**src/rtl/button_event_decoder.sv**
```systemverilog
// button_event_decoder
// Turns the clean, clk-synchronous button level into single-cycle event
// pulses (press, release, short press, long press, double click) and keeps
// a wrapping count of presses. All outputs are registered.
module button_event_decoder #(
  parameter int LONG_CYCLES = 10_000_000,  // high samples that make a long press
  parameter int GAP_CYCLES  = 3_000_000,   // low samples allowed between double-click presses
  parameter int CNT_W       = 24           // must hold max(LONG_CYCLES, GAP_CYCLES)
) (
  input  logic       clk,
  input  logic       rst,            // asynchronous, active low
  input  logic       btn_in,
  output logic       press_pulse,
  output logic       release_pulse,
  output logic       short_press,
  output logic       long_press,
  output logic       double_click,
  output logic [7:0] press_count
);

  typedef enum logic [2:0] {
    IDLE   = 3'd0,
    PRESS1 = 3'd1,
    LONG   = 3'd2,
    GAP    = 3'd3,
    PRESS2 = 3'd4
  } state_t;

  // Terminal counts: the rise/fall edge itself is sample 1, so the event
  // fires when the counter already holds N-1 and one more sample arrives.
  localparam logic [CNT_W-1:0] LONG_LAST = CNT_W'(LONG_CYCLES - 1);
  localparam logic [CNT_W-1:0] GAP_LAST  = CNT_W'(GAP_CYCLES - 1);
  localparam logic [CNT_W-1:0] CNT_ONE   = CNT_W'(1);

  state_t           state;
  logic [CNT_W-1:0] cnt;
  logic             btn_q;
  logic             rise;
  logic             fall;

  // btn_q resets to 1 so a button held through reset release is not a press.
  assign rise = btn_in & ~btn_q;
  assign fall = ~btn_in & btn_q;

  // Edge pulses and press counter; a fall seen in IDLE belongs to a press
  // that was never accepted (held through reset) and is suppressed.
  always_ff @(posedge clk or negedge rst) begin
    if (!rst) begin
      btn_q         <= 1'b1;
      press_pulse   <= 1'b0;
      release_pulse <= 1'b0;
      press_count   <= 8'd0;
    end else begin
      btn_q         <= btn_in;
      press_pulse   <= rise;
      release_pulse <= fall && (state != IDLE);
      if (rise) begin
        press_count <= press_count + 8'd1;
      end
    end
  end

  // Interaction classifier with registered short/long/double pulses.
  always_ff @(posedge clk or negedge rst) begin
    if (!rst) begin
      state        <= IDLE;
      cnt          <= '0;
      short_press  <= 1'b0;
      long_press   <= 1'b0;
      double_click <= 1'b0;
    end else begin
      short_press  <= 1'b0;
      long_press   <= 1'b0;
      double_click <= 1'b0;
      case (state)
        IDLE: begin
          if (rise) begin
            state <= PRESS1;
            cnt   <= CNT_ONE;
          end
        end

        PRESS1: begin
          // A release on the terminal sample is still a release.
          if (!btn_in) begin
            state <= GAP;
            cnt   <= CNT_ONE;
          end else if (cnt == LONG_LAST) begin
            state      <= LONG;
            long_press <= 1'b1;
          end else begin
            cnt <= cnt + CNT_ONE;
          end
        end

        LONG: begin
          if (fall) begin
            state <= IDLE;
          end
        end

        GAP: begin
          // A second press on the terminal gap sample wins over short_press.
          if (rise) begin
            state <= PRESS2;
            cnt   <= CNT_ONE;
          end else if (cnt == GAP_LAST) begin
            state       <= IDLE;
            short_press <= 1'b1;
          end else begin
            cnt <= cnt + CNT_ONE;
          end
        end

        PRESS2: begin
          if (fall) begin
            state        <= IDLE;
            double_click <= 1'b1;
          end else if (btn_in && (cnt == LONG_LAST)) begin
            // Holding the second press too long cancels the double click.
            state      <= LONG;
            long_press <= 1'b1;
          end else begin
            cnt <= cnt + CNT_ONE;
          end
        end

        default: begin
          state <= IDLE;
          cnt   <= '0;
        end
      endcase
    end
  end

endmodule

```
**config.mk**
```make
export PLATFORM = asap7
export DESIGN_NAME = button_event_decoder
export DESIGN_NICKNAME = d
export VERILOG_FILES = /design/src/rtl/button_event_decoder.sv
export SDC_FILE = /design/constraint.sdc
export NUM_CORES = 1
export LEC_CHECK = 0
export BUFFER_PORTS_ARGS = -buffer_cell BUFx4_ASAP7_75t_R
export CORE_ASPECT_RATIO = 0.9
export CORE_UTILIZATION = 50
export CORNER = BC
export DETAILED_ROUTE_END_ITERATION = 16
export GPL_TIMING_DRIVEN = 0
export PLACE_DENSITY = 0.68
export SYNTH_ARGS = -nofsm -noshare
export SYNTH_HDL_FRONTEND = slang
export SYNTH_SLANG_ARGS = --single-unit
export TNS_END_PERCENT = 1
```
**constraint.sdc**
```tcl
# times in ps, capacitances in fF
create_clock -name clk -period 505 [get_ports clk]
set_input_delay 50.5 -clock clk [delete_from_list [all_inputs] [get_ports clk]]
set_output_delay 50.5 -clock clk [all_outputs]
set_load 0.5 [all_outputs]
```
# Yosys cells after proc, flatten, opt, wreduce, memory -nomap -nowiden
# Index checks and enable logic that the tools add are counted.
[op_classes]
addsub = 2
n_eq_ne = 15
n_mux = 27
n_bitwise = 5
n_reduce_logical = 6
[ops]
columns = ["operator", "count"]
rows = [
  ["24-bit 2-to-1 mux", 7],
  ["24-bit case mux with 5 select lines", 1],
  ["24-bit by 1-bit adder with 24-bit output (second input constant)", 1],
  ["24-bit by 22-bit equality test with 1-bit output (second input constant)", 1],
  ["24-bit equality test (second input constant)", 1],
  ["3-bit 2-to-1 mux", 8],
  ["3-bit inequality test (second input constant)", 5],
  ["3-bit case mux with 5 select lines", 1],
  ["1-bit 2-to-1 mux", 9],
  ["8-bit by 1-bit adder with 8-bit output (second input constant)", 1],
  ["2-bit inequality test (second input constant)", 4],
  ["3-bit by 2-bit equality test with 1-bit output (second input constant)", 2],
  ["6-bit AND reduction", 1],
  ["5-bit AND reduction", 1],
  ["3-bit by 1-bit equality test with 1-bit output (second input constant)", 1],
  ["3-bit equality test (second input constant)", 1],
  ["3-bit zero test", 1],
  ["1-bit NOT", 3],
  ["3-bit nonzero test", 1],
  ["1-bit AND", 2],
  ["1-bit logical AND", 2],
  ["1-bit case mux with 2 select lines", 1],
]
[totals]
ff_bits = 41
inputBits = 3
output_inout_bits = 13
word_cells = 64

# Logic depth before layout (Yosys ltp)
# Gate-level depths: netlist of the first run.
[depth]
word_depth = 5
depth_mapped = 10
mapped_depth_nobuf = 7

# Least setup slack after synthesis of the first run
# No wires, ideal clock.
[synth_path]
path_kind = "register to register"
start = "reg cnt[0]"
end = "reg cnt[6]"
setup_ps = 14.8
t_arrival_ps = 223.5
t_required_ps = 490.2
slack_ps = 266.7
path_stages_with_launch = 8
path_buffers = 1
period_less_slack_ps = 238.3
cell_sequence = "DFFASRHQNx1 OR3x2 NOR2x1 AND2x2 AND5x1 OR2x6 BUFx4f OA211x2"
[synth_between]
elab_chain_cells = 4
word_cells_on_any_way = 15
cone_classes = "add/sub (1); eq/ne (5); mux (7); reduce/logical (2)"
[synth_rtl]
columns = ["element", "line_no", "source"]
rows = [
  ["start: declaration", "36", "logic [CNT_W-1:0] cnt;"],
  ["start signal: assignment", "92", "cnt <= cnt + CNT_ONE;"],
  ["start signal: assignment", "111", "cnt <= cnt + CNT_ONE;"],
  ["start signal: assignment", "124", "cnt <= cnt + CNT_ONE;"],
  ["24-bit by 1-bit adder with 24-bit output / 24-bit equality test (equally long branches)", "-", ""],
  ["24-bit 2-to-1 mux (tied with other cells)", "119", "end else if (btn_in && (cnt == LONG_LAST)) begin"],
  ["24-bit 2-to-1 mux (tied with other cells)", "116", "if (fall) begin"],
  ["24-bit case mux with 5 select lines / 6-bit AND reduction (equally long branches)", "-", ""],
]
# Parallel ways exist; a longest one is shown, timed or not. The select of a mux whose other input is x is not followed.
# A chain may end at the register's enable or synchronous reset.

# Worst setup path after layout of the first run
[layout_path]
start = "reg cnt[0]"
end = "reg cnt[13]"
# Same word-level chain as after synthesis.

==> run summary, run 1 <==
status - complete, no violations
Cell Pwr Density - 9510 nW/µm²
minimum clock period - 263 ps
row cnt - 28
synth cell count leaders - DFFASRHQNx1, INVx1, OR3x1
cell chain of the critical path - OR3x2 -> NOR2x1 -> AND2x2 -> AND5x1 -> OR2x6 -> BUFx4f -> OA211x2
number of global-route vias before repair - 2,069
port bufs - 15
Die Ht - 9.83 µm
fmax - 3.81 GHz
CORE AREA - 65.3 µm²
arrival time at the worst endpoint - 290 ps
max cap viols - 0
H-tree depth - 2
DRT iter0 DRCs - 51
Synth Instances - 232
Yosys top cell area share - 0.456
Hold Vio Cnt, Final - 0
synthesized area per cell - 0.147 µm²
Crit Path Max Fanout - 10
DP Area - 39.0 µm²
nets - 297
Final Cycle Share - 0.520
Routed WL per cell - 1.60 µm
Die X - 10.7 µm
proportion of layout cells with a drive suffix above 1 - 0.298
RSZ-0062 raised after global routing - false
Syn-to-layout area delta - 16.5%
number of post-CTS setup repair buffers - 0
clk_skew - 4.04 ps
Via Count - 2,241
gpl congestion - 0.526
DR vias/cell - 6.38
critical path type - reg -> reg
Initial Util - 0.522
total wire length - 560 µm
Routed Antenna Nets - 0
Synth async-reset ratio - 1.00
first-pass GRT wire length - 947 µm
P_leak - 19.5 nW
Worst VDD drop - 0.00237 V
register area share after synthesis - 0.456
die area - 105 µm²
Synth cell types - 37
# diodes - 0
Area contributors post-synth - DFFASRHQNx1, OAI21x1, OR3x1
#FFs+latches synth - 41
clk slew on worst S/H paths - 28 ps
number of fill cells - 366
clk root buf - BUFx2
most common cell in the netlist - DFFASRHQNx1
DR DRC count - 0
all-layer global routing usage - 0.0697
Post-Place Setup Slack - 250 ps
number of gates resized after cts - 0
critical path's slowest cell - DFFASRHQNx1
Top FF cell, synth - DFFASRHQNx1
max-slew violation count - 0
total grt overflow - 0
Synth area leader - DFFASRHQNx1
fin worst setup slack - 242 ps
actual slew at the worst max-slew pin - 76.4 ps
Num CTS Buffers - 5
Syn Std Cell Area - 34.1 µm²
CP max stage delay - 62 ps
Top Ports - 16
drt first pass iters - 4
Clock Path Buffers - 2
pin count of the biggest net entering global routing - 42
max_slew headroom - 0.761
CTS tree - done
crit end category - flop
WP data required - 532 ps
TritonCTS Sinks - 41
worst hold path class - in -> reg
Synth Warn # - 1
crit path launch type - flop
Post-CTS Hold Fix Bufs - 0
post-DP HPWL - 415 µm
Clock Latency Late Sink - 41 ps
Final Setup Violations - 0
TNS Setup - 0 ps
Final Instance Area - 39.7 µm²
area by class of cell:
| cell class | count | area [µm²] | area share |
|---|---|---|---|
| Sequential cell | 41 | 15.5 | 0.391 |
| Tap cell | 56 | 1.63 | 0.0411 |
| Multi-Input combinational cell | 150 | 16.0 | 0.404 |
| Tie cell | 41 | 1.79 | 0.0452 |
| Clock inverter | 2 | 0.160 | 0.00404 |
| Inverter | 28 | 1.22 | 0.0308 |
| Buffer | 12 | 1.24 | 0.0312 |
| Timing Repair Buffer | 15 | 1.53 | 0.0386 |
| Clock buffer | 6 | 0.539 | 0.0136 |
power by group:
group          switching (mW)  total, mW  internal (mW)
combinational          0.0927      0.188         0.0957
sequential             0.0143      0.122          0.108
clock                  0.0424     0.0672         0.0248
total                   0.149      0.378          0.228
per-layer routing:
| layer | up-vias | global-route usage | wire [µm] |
|---|---|---|---|
| M3 | 108 | 0.131 | 269 |
| M1 | 876 | - | - |
| M4 | 12 | 0.0227 | 52 |
| M6 | 0 | 0 | 0 |
| M2 | 1245 | 0.173 | 229 |
| M7 | - | 0 | 0 |
| M5 | 0 | 0.0155 | 8 |
final timing paths:
check,startpoint,end,slack [ps],cells after the start
max,cnt[0],cnt[13],242,7
min,btn_in,btn_q,12,1
max reg2reg,cnt[0],cnt[13],242,7
min reg2reg,cnt[21],cnt[21],50,1
max in group asynchronous,rst,btn_q,446,1
min in group asynchronous,rst,cnt[1],19,1
worst max-delay path: cells and delay by family (launching register included):
family | cells | cell delay, ps
AOI/OAI and AO/OA | 1 | 22
buffers and inverters | 1 | 19
DFF | 1 | 62
and+or+nand+nor | 5 | 144
cell families (layout without fill, tap and decap cells):
family | Yosys count | in the layout | synth area share
XOR/XNOR | 11 | 11 | 0.0522
buffers and inverters | 40 | 63 | 0.0723
AND/OR/NAND/NOR | 94 | 94 | 0.272
flip-flops | 41 | 41 | 0.456
other | 1 | 41 | 0.00128
AO/OA/AOI/OAI | 45 | 45 | 0.146
flip-flops by register name, summed over array words and instances, names as in the netlist:
name / count
cnt: 24
long_press: 1
double_click: 1
press_pulse: 1
press_count: 8
btn_q: 1
release_pulse: 1
short_press: 1
state: 3
layout by cell type (no fill, tap or decap), types with 2 or more instances in the layout:
| cell | Yosys | final |
|---|---|---|
| XOR2x2 | 3 | 3 |
| DFFASRHQNx1 | 41 | 41 |
| BUFx2 | 3 | 8 |
| BUFx4 | 0 | 15 |
| OR4x1 | 4 | 4 |
| BUFx6f | 3 | 3 |
| TIEHIx1 | 1 | 41 |
| AOI21x1 | 6 | 6 |
| XNOR2x2 | 7 | 7 |
| OA21x2 | 6 | 6 |
| AND4x1 | 4 | 4 |
| OAI21x1 | 16 | 16 |
| NAND2x1 | 7 | 7 |
| OR3x1 | 17 | 17 |
| OR5x1 | 4 | 4 |
| OR2x2 | 4 | 4 |
| BUFx4f | 2 | 2 |
| BUFx3 | 4 | 4 |
| OA211x2 | 5 | 5 |
| AND5x1 | 2 | 2 |
| INVx1 | 28 | 28 |
| AO21x1 | 9 | 9 |
| AND3x1 | 14 | 14 |
| OR3x2 | 3 | 3 |
| AND3x2 | 4 | 4 |
| OR4x2 | 4 | 4 |
| AND2x2 | 13 | 13 |
| NOR2x1 | 8 | 8 |
stage by stage:
| stage | cells | total power [mW] | utilization | hold WS, ps |
|---|---|---|---|---|
| floorplan | 272 | 0.277 | - | 24.7 |
| global placement | 343 | 0.313 | 0.597 | 49.1 |
| detailed placement | 343 | 0.314 | 0.597 | 49.6 |
| CTS | 351 | 0.380 | 0.608 | 11.7 |
| global route | 351 | 0.393 | 0.608 | 9.33 |
| finish | 351 | 0.378 | 0.608 | 12.2 |
No activity file was read; power rests on OpenSTA's default activity.
==> inputs of run 2 (changes only) <==
--- a/config.mk
+++ b/config.mk
@@ -5,13 +5,14 @@
 export SDC_FILE = /design/constraint.sdc
 export NUM_CORES = 1
 export LEC_CHECK = 0
+export ABC_AREA = 1
 export BUFFER_PORTS_ARGS = -buffer_cell BUFx4_ASAP7_75t_R
 export CORE_ASPECT_RATIO = 0.9
 export CORE_UTILIZATION = 50
 export CORNER = BC
 export DETAILED_ROUTE_END_ITERATION = 16
 export GPL_TIMING_DRIVEN = 0
-export PLACE_DENSITY = 0.68
+export PLACE_DENSITY = 0.67
 export SYNTH_ARGS = -nofsm -noshare
 export SYNTH_HDL_FRONTEND = slang
 export SYNTH_SLANG_ARGS = --single-unit
==> constraint.sdc (replaced) <==
# times in ps, capacitances in fF
create_clock -name clk -period 259 [get_ports clk]
set_input_delay 25.9 -clock clk [delete_from_list [all_inputs] [get_ports clk]]
set_output_delay 25.9 -clock clk [all_outputs]
set_load 0.5 [all_outputs]
==> run 2 against run 1 <==
Synthesized cell count grew 50%. Hold slack got worse by 11 ps. Critical endpoint is now cnt[7]. Sequential power grew 100%. Synthesized area grew 35%.
==> run summary, run 2 <==
clk root buf - BUFx2
switching share of power - 0.448
Clock Latency Late Sink - 40 ps
Crit Path Max Fanout - 10
Worst VDD drop - 0.00585 V
#FFs+latches synth - 41
TNS Setup - 0 ps
# diodes - 0
Area contributors post-synth - DFFASRHQNx1, OAI21x1, NAND2x1
Synth cell types - 30
fmax - 3.98 GHz
Synth Instances - 347
gpl congestion - 0.572
Routed Antenna Nets - 0
Post-Place Setup Slack - 1.82 ps
Hold Vio Cnt, Final - 0
total wire length - 759 µm
nets - 427
die area - 135 µm²
Num CTS Buffers - 5
Tot Pwr - 0.919 mW
DRT iter0 DRCs - 53
TritonCTS Sinks - 41
fin worst setup slack - 7.69 ps
first-pass GRT wire length - 1290 µm
all-layer global routing usage - 0.0727
clk slew on worst S/H paths - 29 ps
Routed WL per cell - 1.55 µm
most common cell in the netlist - INVx1
arrival time at the worst endpoint - 279 ps
Syn-to-layout area delta - 15.5%
combinational power share - 0.585
port bufs - 15
top flop regs - cnt: 24 flops, press_count: 8 flops, state: 3 flops
worst hold path class - in -> async
Synth Warn # - 1
crit end category - flop
Reg with most FFs - cnt
number of fill cells - 512
Cell Pwr Density - 17,300 nW/µm²
Initial Util - 0.515
total grt overflow - 0
synthesized area per cell - 0.133 µm²
synth cell count leaders - INVx1, NAND2x1, DFFASRHQNx1
max cap viols - 0
Top FF cell, synth - DFFASRHQNx1
post-DP HPWL - 571 µm
final core utilization - 0.595
Die X - 12.1 µm
Clock power frac - 0.143
max reg flops - 24
DR vias/cell - 6.11
row cnt - 33
number of global-route vias before repair - 2,776
Yosys top cell area share - 0.337
RSZ-0062 raised after global routing - false
pin count of the biggest net entering global routing - 42
most common cell after layout, fill and taps aside - INVx1
cell chain of the critical path - NOR2x1 -> INVx1 -> NOR2x1 -> NAND3x1 -> NOR2x1 -> AOI21x1 -> INVx4 -> NOR2x2 -> BUFx12f -> NAND2x2 -> NAND2x2
max_slew headroom - 0.720
status - complete, no violations
Die Ht - 11.1 µm
clk_skew - 3.88 ps
crit-path leading delay family - simple AND/OR/NAND/NOR gates
Via Count - 3,001
Int Power - 0.508 mW
Final Setup Violations - 0
Syn Std Cell Area - 46.1 µm²
CORE AREA - 89.5 µm²
Sw Pwr - 0.412 mW
Seq pwr share - 0.271
Synth async-reset ratio - 1.00
proportion of layout cells with a drive suffix above 1 - 0.280
WP data required - 287 ps
drt first pass iters - 2
crit path launch type - flop
register area share after synthesis - 0.337
CTS tree - done
DR DRC count - 0
critical path's slowest cell - DFFASRHQNx1
Final Cycle Share - 0.970
CP most frequent cell - NOR2x1
CP Buf/Inv Count - 3
Clock Path Buffers - 2
H-tree depth - 2
P_leak - 28.1 nW
CP max stage delay - 54 ps
Top Ports - 16
commonest non-fill, non-tap cells in the layout - INVx1, NAND2x1, DFFASRHQNx1, TIEHIx1, NOR2x1
actual slew at the worst max-slew pin - 89.6 ps
max-slew violation count - 0
Synth area leader - DFFASRHQNx1
minimum clock period - 251 ps
critical path type - reg -> reg
-- run 2: cell types whose count changed in the layout (fill, tap and decap cells not counted), sizes merged, moves of 14 or more --
cell,delta
BUF,+14
INV,+24
NOR2,+33
OAI21,+19
OR3,-18
NAND2,+64
-- run 2: per-layer routing --
| metal | wire [µm] | part of all wire | vias to the layer above | track usage |
|---|---|---|---|---|
| M1 | - | - | 1197 | - |
| M2 | 330 | 0.43 | 1695 | 0.180 |
| M3 | 378 | 0.50 | 102 | 0.146 |
| M7 | 0 | 0 | - | 0 |
| M6 | 0 | 0 | 0 | 0 |
| M5 | 7 | 0.0092 | 0 | 0.0115 |
| M4 | 42 | 0.055 | 7 | 0.0148 |
-- run 2: kinds of logic (layout without fill, tap and decap cells) --
logic type                after synthesis  count (layout)  share of synthesized area
AOI/OAI and AO/OA                      64              64                      0.153
xor gates and xnor gates               14              14                     0.0487
buffers and inverters                  63             101                     0.0769
DFF                                    41              41                      0.337
other                                   1              41                   0.000949
and+or+nand+nor                       164             164                      0.383
-- run 2: worst paths after layout --
| path | from | endpoint | slack (ps) | depth (start not counted) |
|---|---|---|---|---|
| max in group asynchronous | rst | btn_q | 212 | 2 |
| min | rst | press_count[5] | 2 | 2 |
| max reg2reg | cnt[9] | cnt[7] | 8 | 11 |
| max | cnt[9] | cnt[7] | 8 | 11 |
| min in group clk | btn_in | btn_q | 13 | 3 |
| min reg2reg | press_count[4] | press_count[4] | 52 | 1 |
-- run 2: cell type report --
class	instances	area [µm²]	share of cell area
Multi-Input combinational cell	242	26.9	0.506
Sequential cell	41	15.5	0.292
Timing Repair Buffer	30	2.80	0.0526
Inverter	53	2.39	0.0449
Tap cell	66	1.92	0.0362
Tie cell	41	1.79	0.0337
Buffer	10	1.15	0.0216
Clock buffer	7	0.612	0.0115
Clock inverter	1	0.0729	0.00137
-- run 2: per-stage QoR --
| stage | area, µm² | hold WS [ps] | cells |
|---|---|---|---|
| finish | 53.2 | 1.53 | 491 |
| global route | 53.2 | 2.64 | 491 |
| CTS | 52.3 | 7.05 | 480 |
| detailed placement | 51.3 | 33.1 | 468 |
| global placement | 51.3 | 33.1 | 468 |
| floorplan | 47.8 | 0.108 | 387 |
-- run 2: worst reg2reg max path: stages (launching register included) --
cell,delay (ps)
DFFASRHQNx1,54
NOR2x1,22
INVx1,12
NOR2x1,17
NAND3x1,20
NOR2x1,11
AOI21x1,30
INVx4,17
NOR2x2,14
BUFx12f,20
NAND2x2,15
NAND2x2,7
-- run 2: power groups by stage --
stage | Sequential [mW] | Clock (mW) | Combinational [mW]
finish | 0.249 | 0.132 | 0.538
global route | 0.252 | 0.140 | 0.562
CTS | 0.250 | 0.134 | 0.506
detailed placement | 0.258 | 0 | 0.497
global placement | 0.257 | 0 | 0.494
floorplan | 0.254 | 0 | 0.413
-- run 2: repair_timing --
item	in CTS	in global routing
setup buffers	1	11
hold buffers	3	0
resized for setup	0	0
pin swaps	0	1
setup endpoints to repair	9	20
hold endpoints to repair	34	0
==> inputs of run 3 (changes only) <==
--- a/config.mk
+++ b/config.mk
@@ -13,6 +13,7 @@
 export DETAILED_ROUTE_END_ITERATION = 16
 export GPL_TIMING_DRIVEN = 0
 export PLACE_DENSITY = 0.67
+export SETUP_SLACK_MARGIN = 30.0
 export SYNTH_ARGS = -nofsm -noshare
 export SYNTH_HDL_FRONTEND = slang
 export SYNTH_SLANG_ARGS = --single-unit
==> run 3 against run 2 <==
Sequential cell count is the same. Register-to-register slack gained 24 ps. Highest routed layer unchanged. Via count grew 4.3%. Largest power group unchanged. Non-clock buffer count grew 26. Critical endpoint is now cnt[21]. Final area grew 7.0%. Core utilization grew 4.1 points. Hold slack gained 3.7 ps.
==> run summary, run 3 (synthesis results as in run 2) <==
arrival time at the worst endpoint - 255 ps
Clock power frac - 0.164
number of fill cells - 508
CP most frequent cell - NAND2x2
total wire length - 808 µm
Die X - 12.1 µm
clk slew on worst S/H paths - 31 ps
commonest non-fill, non-tap cells in the layout - INVx1, DFFASRHQNx1, TIEHIx1, NAND2x1, BUFx3
CTS tree - done
RSZ-0062 raised after global routing - true
pin count of the biggest net entering global routing - 42
drt first pass iters - 2
most common cell after layout, fill and taps aside - INVx1
first-pass GRT wire length - 1350 µm
Tot Pwr - 1.01 mW
max cap viols - 0
max_slew headroom - 0.744
Num CTS Buffers - 5
fmax - 4.40 GHz
crit path launch type - flop
Clock Latency Late Sink - 41 ps
P_leak - 33.2 nW
Top Ports - 16
setup slack, reg-to-reg - 32 ps
worst hold slack - 5.19 ps
DP Area - 51.3 µm²
CORE AREA - 89.5 µm²
Final Cycle Share - 0.878
Initial Util - 0.515
worst hold path class - in -> async
combinational power share - 0.589
Cell Pwr Density - 17,800 nW/µm²
Syn-to-layout area delta - 23.6%
port bufs - 15
crit end category - flop
max-slew violation count - 0
Clock Path Buffers - 2
CP max stage delay - 58 ps
WP data required - 287 ps
nets - 453
Critical Path Source - cnt[0]
Routed Antenna Nets - 0
Via Count - 3,130
wire length on M2 - 338 µm
die area - 135 µm²
DR vias/cell - 6.05
switching share of power - 0.433
proportion of layout cells with a drive suffix above 1 - 0.350
wire length on M4 - 52 µm
Reg-to-Reg End - cnt[21]
DR DRC count - 0
clk root buf - BUFx2
Hold Vio Cnt, Final - 0
critical path type - reg -> reg
crit path to - cnt[21]
Die Ht - 11.1 µm
Final Instance Area - 56.9 µm²
Routed WL per cell - 1.56 µm
Sw Pwr - 0.438 mW
Worst R2R Path Depth - 10
# diodes - 0
H-tree depth - 2
Final Setup Violations - 0
final core utilization - 0.636
number of global-route vias before repair - 2,841
DR WL M3 - 408 µm
post-DP HPWL - 578 µm
Crit Path Max Fanout - 5
gpl congestion - 0.572
total grt overflow - 0
TritonCTS Sinks - 41
Seq pwr share - 0.247
worst reg2reg startpoint - cnt[0]
Worst VDD drop - 0.00808 V
Reg with most FFs - cnt
all-layer global routing usage - 0.0762
critical path's slowest cell - DFFASRHQNx1
cell chain of the critical path - NOR2x2 -> NAND2x2 -> NOR2x2 -> NAND2x2 -> NOR2x1 -> AOI21x1 -> BUFx3 -> NAND2x2 -> BUFx6f -> OAI21x1
DRT iter0 DRCs - 36
clk_skew - 4.76 ps
max reg flops - 24
row cnt - 33
minimum clock period - 227 ps
TNS Setup - 0 ps
top flop regs - cnt: 24 flops, press_count: 8 flops, state: 3 flops
status - complete, no violations
Int Power - 0.574 mW
actual slew at the worst max-slew pin - 82.0 ps
[run 3: cell count changes in the layout (fill, tap and decap cells not counted), sizes merged]
cell / change
BUF: +26
[run 3: power groups by stage]
stage | sequential (mW) | clock (mW) | combinational (mW)
after floorplan | 0.254 | 0 | 0.413
after global placement | 0.257 | 0 | 0.496
after detailed placement | 0.258 | 0 | 0.498
after CTS | 0.251 | 0.168 | 0.549
after global routing | 0.253 | 0.175 | 0.619
final | 0.250 | 0.166 | 0.596
[run 3: worst min path at each step]
stage / from / to / slack [ps] / cells past startpoint
floorplan: rst / btn_q / 0.1 / 0
global placement: btn_in / btn_q / 33 / 1
detailed placement: btn_in / btn_q / 33 / 1
CTS: rst / cnt[3] / 7 / 2
global route: rst / cnt[7] / 5 / 2
finish: rst / cnt[7] / 5 / 2
[run 3: per-stage QoR]
| step | setup slack [ps] | std cells |
|---|---|---|
| 2_1_floorplan | 28.1 | 387 |
| 3_5_place_dp | 6.06 | 468 |
| 5_1_grt | 22.3 | 517 |
| 4_1_cts | 26.8 | 498 |
| 3_3_place_gp | 6.52 | 468 |
| 6_report | 31.6 | 517 |
[run 3: worst max-delay path, delay by kind of cell (launching register included)]
| family | cells | cell delay (ps) |
|---|---|---|
| buffers and inverters | 2 | 38 |
| AOI/OAI and AO/OA | 2 | 28 |
| DFF | 1 | 58 |
| and+or+nand+nor | 6 | 82 |
[run 3: metal layers]
metal	share of wire	up-vias	global-route usage
M3	0.50	127	0.153
M2	0.42	1745	0.190
M4	0.064	10	0.0142
M5	0.011	0	0.0124
M1	-	1248	-
M6	0	0	0
M7	0	-	0
[run 3: layout make-up]
type                       count  area (µm²)  share of cell area
sequential                    41        15.5               0.273
tap                           66        1.92              0.0338
clock buffer                   7       0.831              0.0146
inverter                      53        2.43              0.0428
buffer                        10        1.21              0.0213
timing repair buffer          56        5.42              0.0953
multi-input combinational    242        27.7               0.486
clock inverter                 1      0.0875             0.00154
tie                           41        1.79              0.0315
[run 3: repair_timing]
action | CTS | global route
setup buffers | 18 | 18
pin swaps | 6 | 24
endpoints found under the hold margin | 28 | 0
gates cloned | 1 | 1
resized for setup | 5 | 16
endpoints found under the setup margin | 24 | 24
hold buffers | 3 | 0
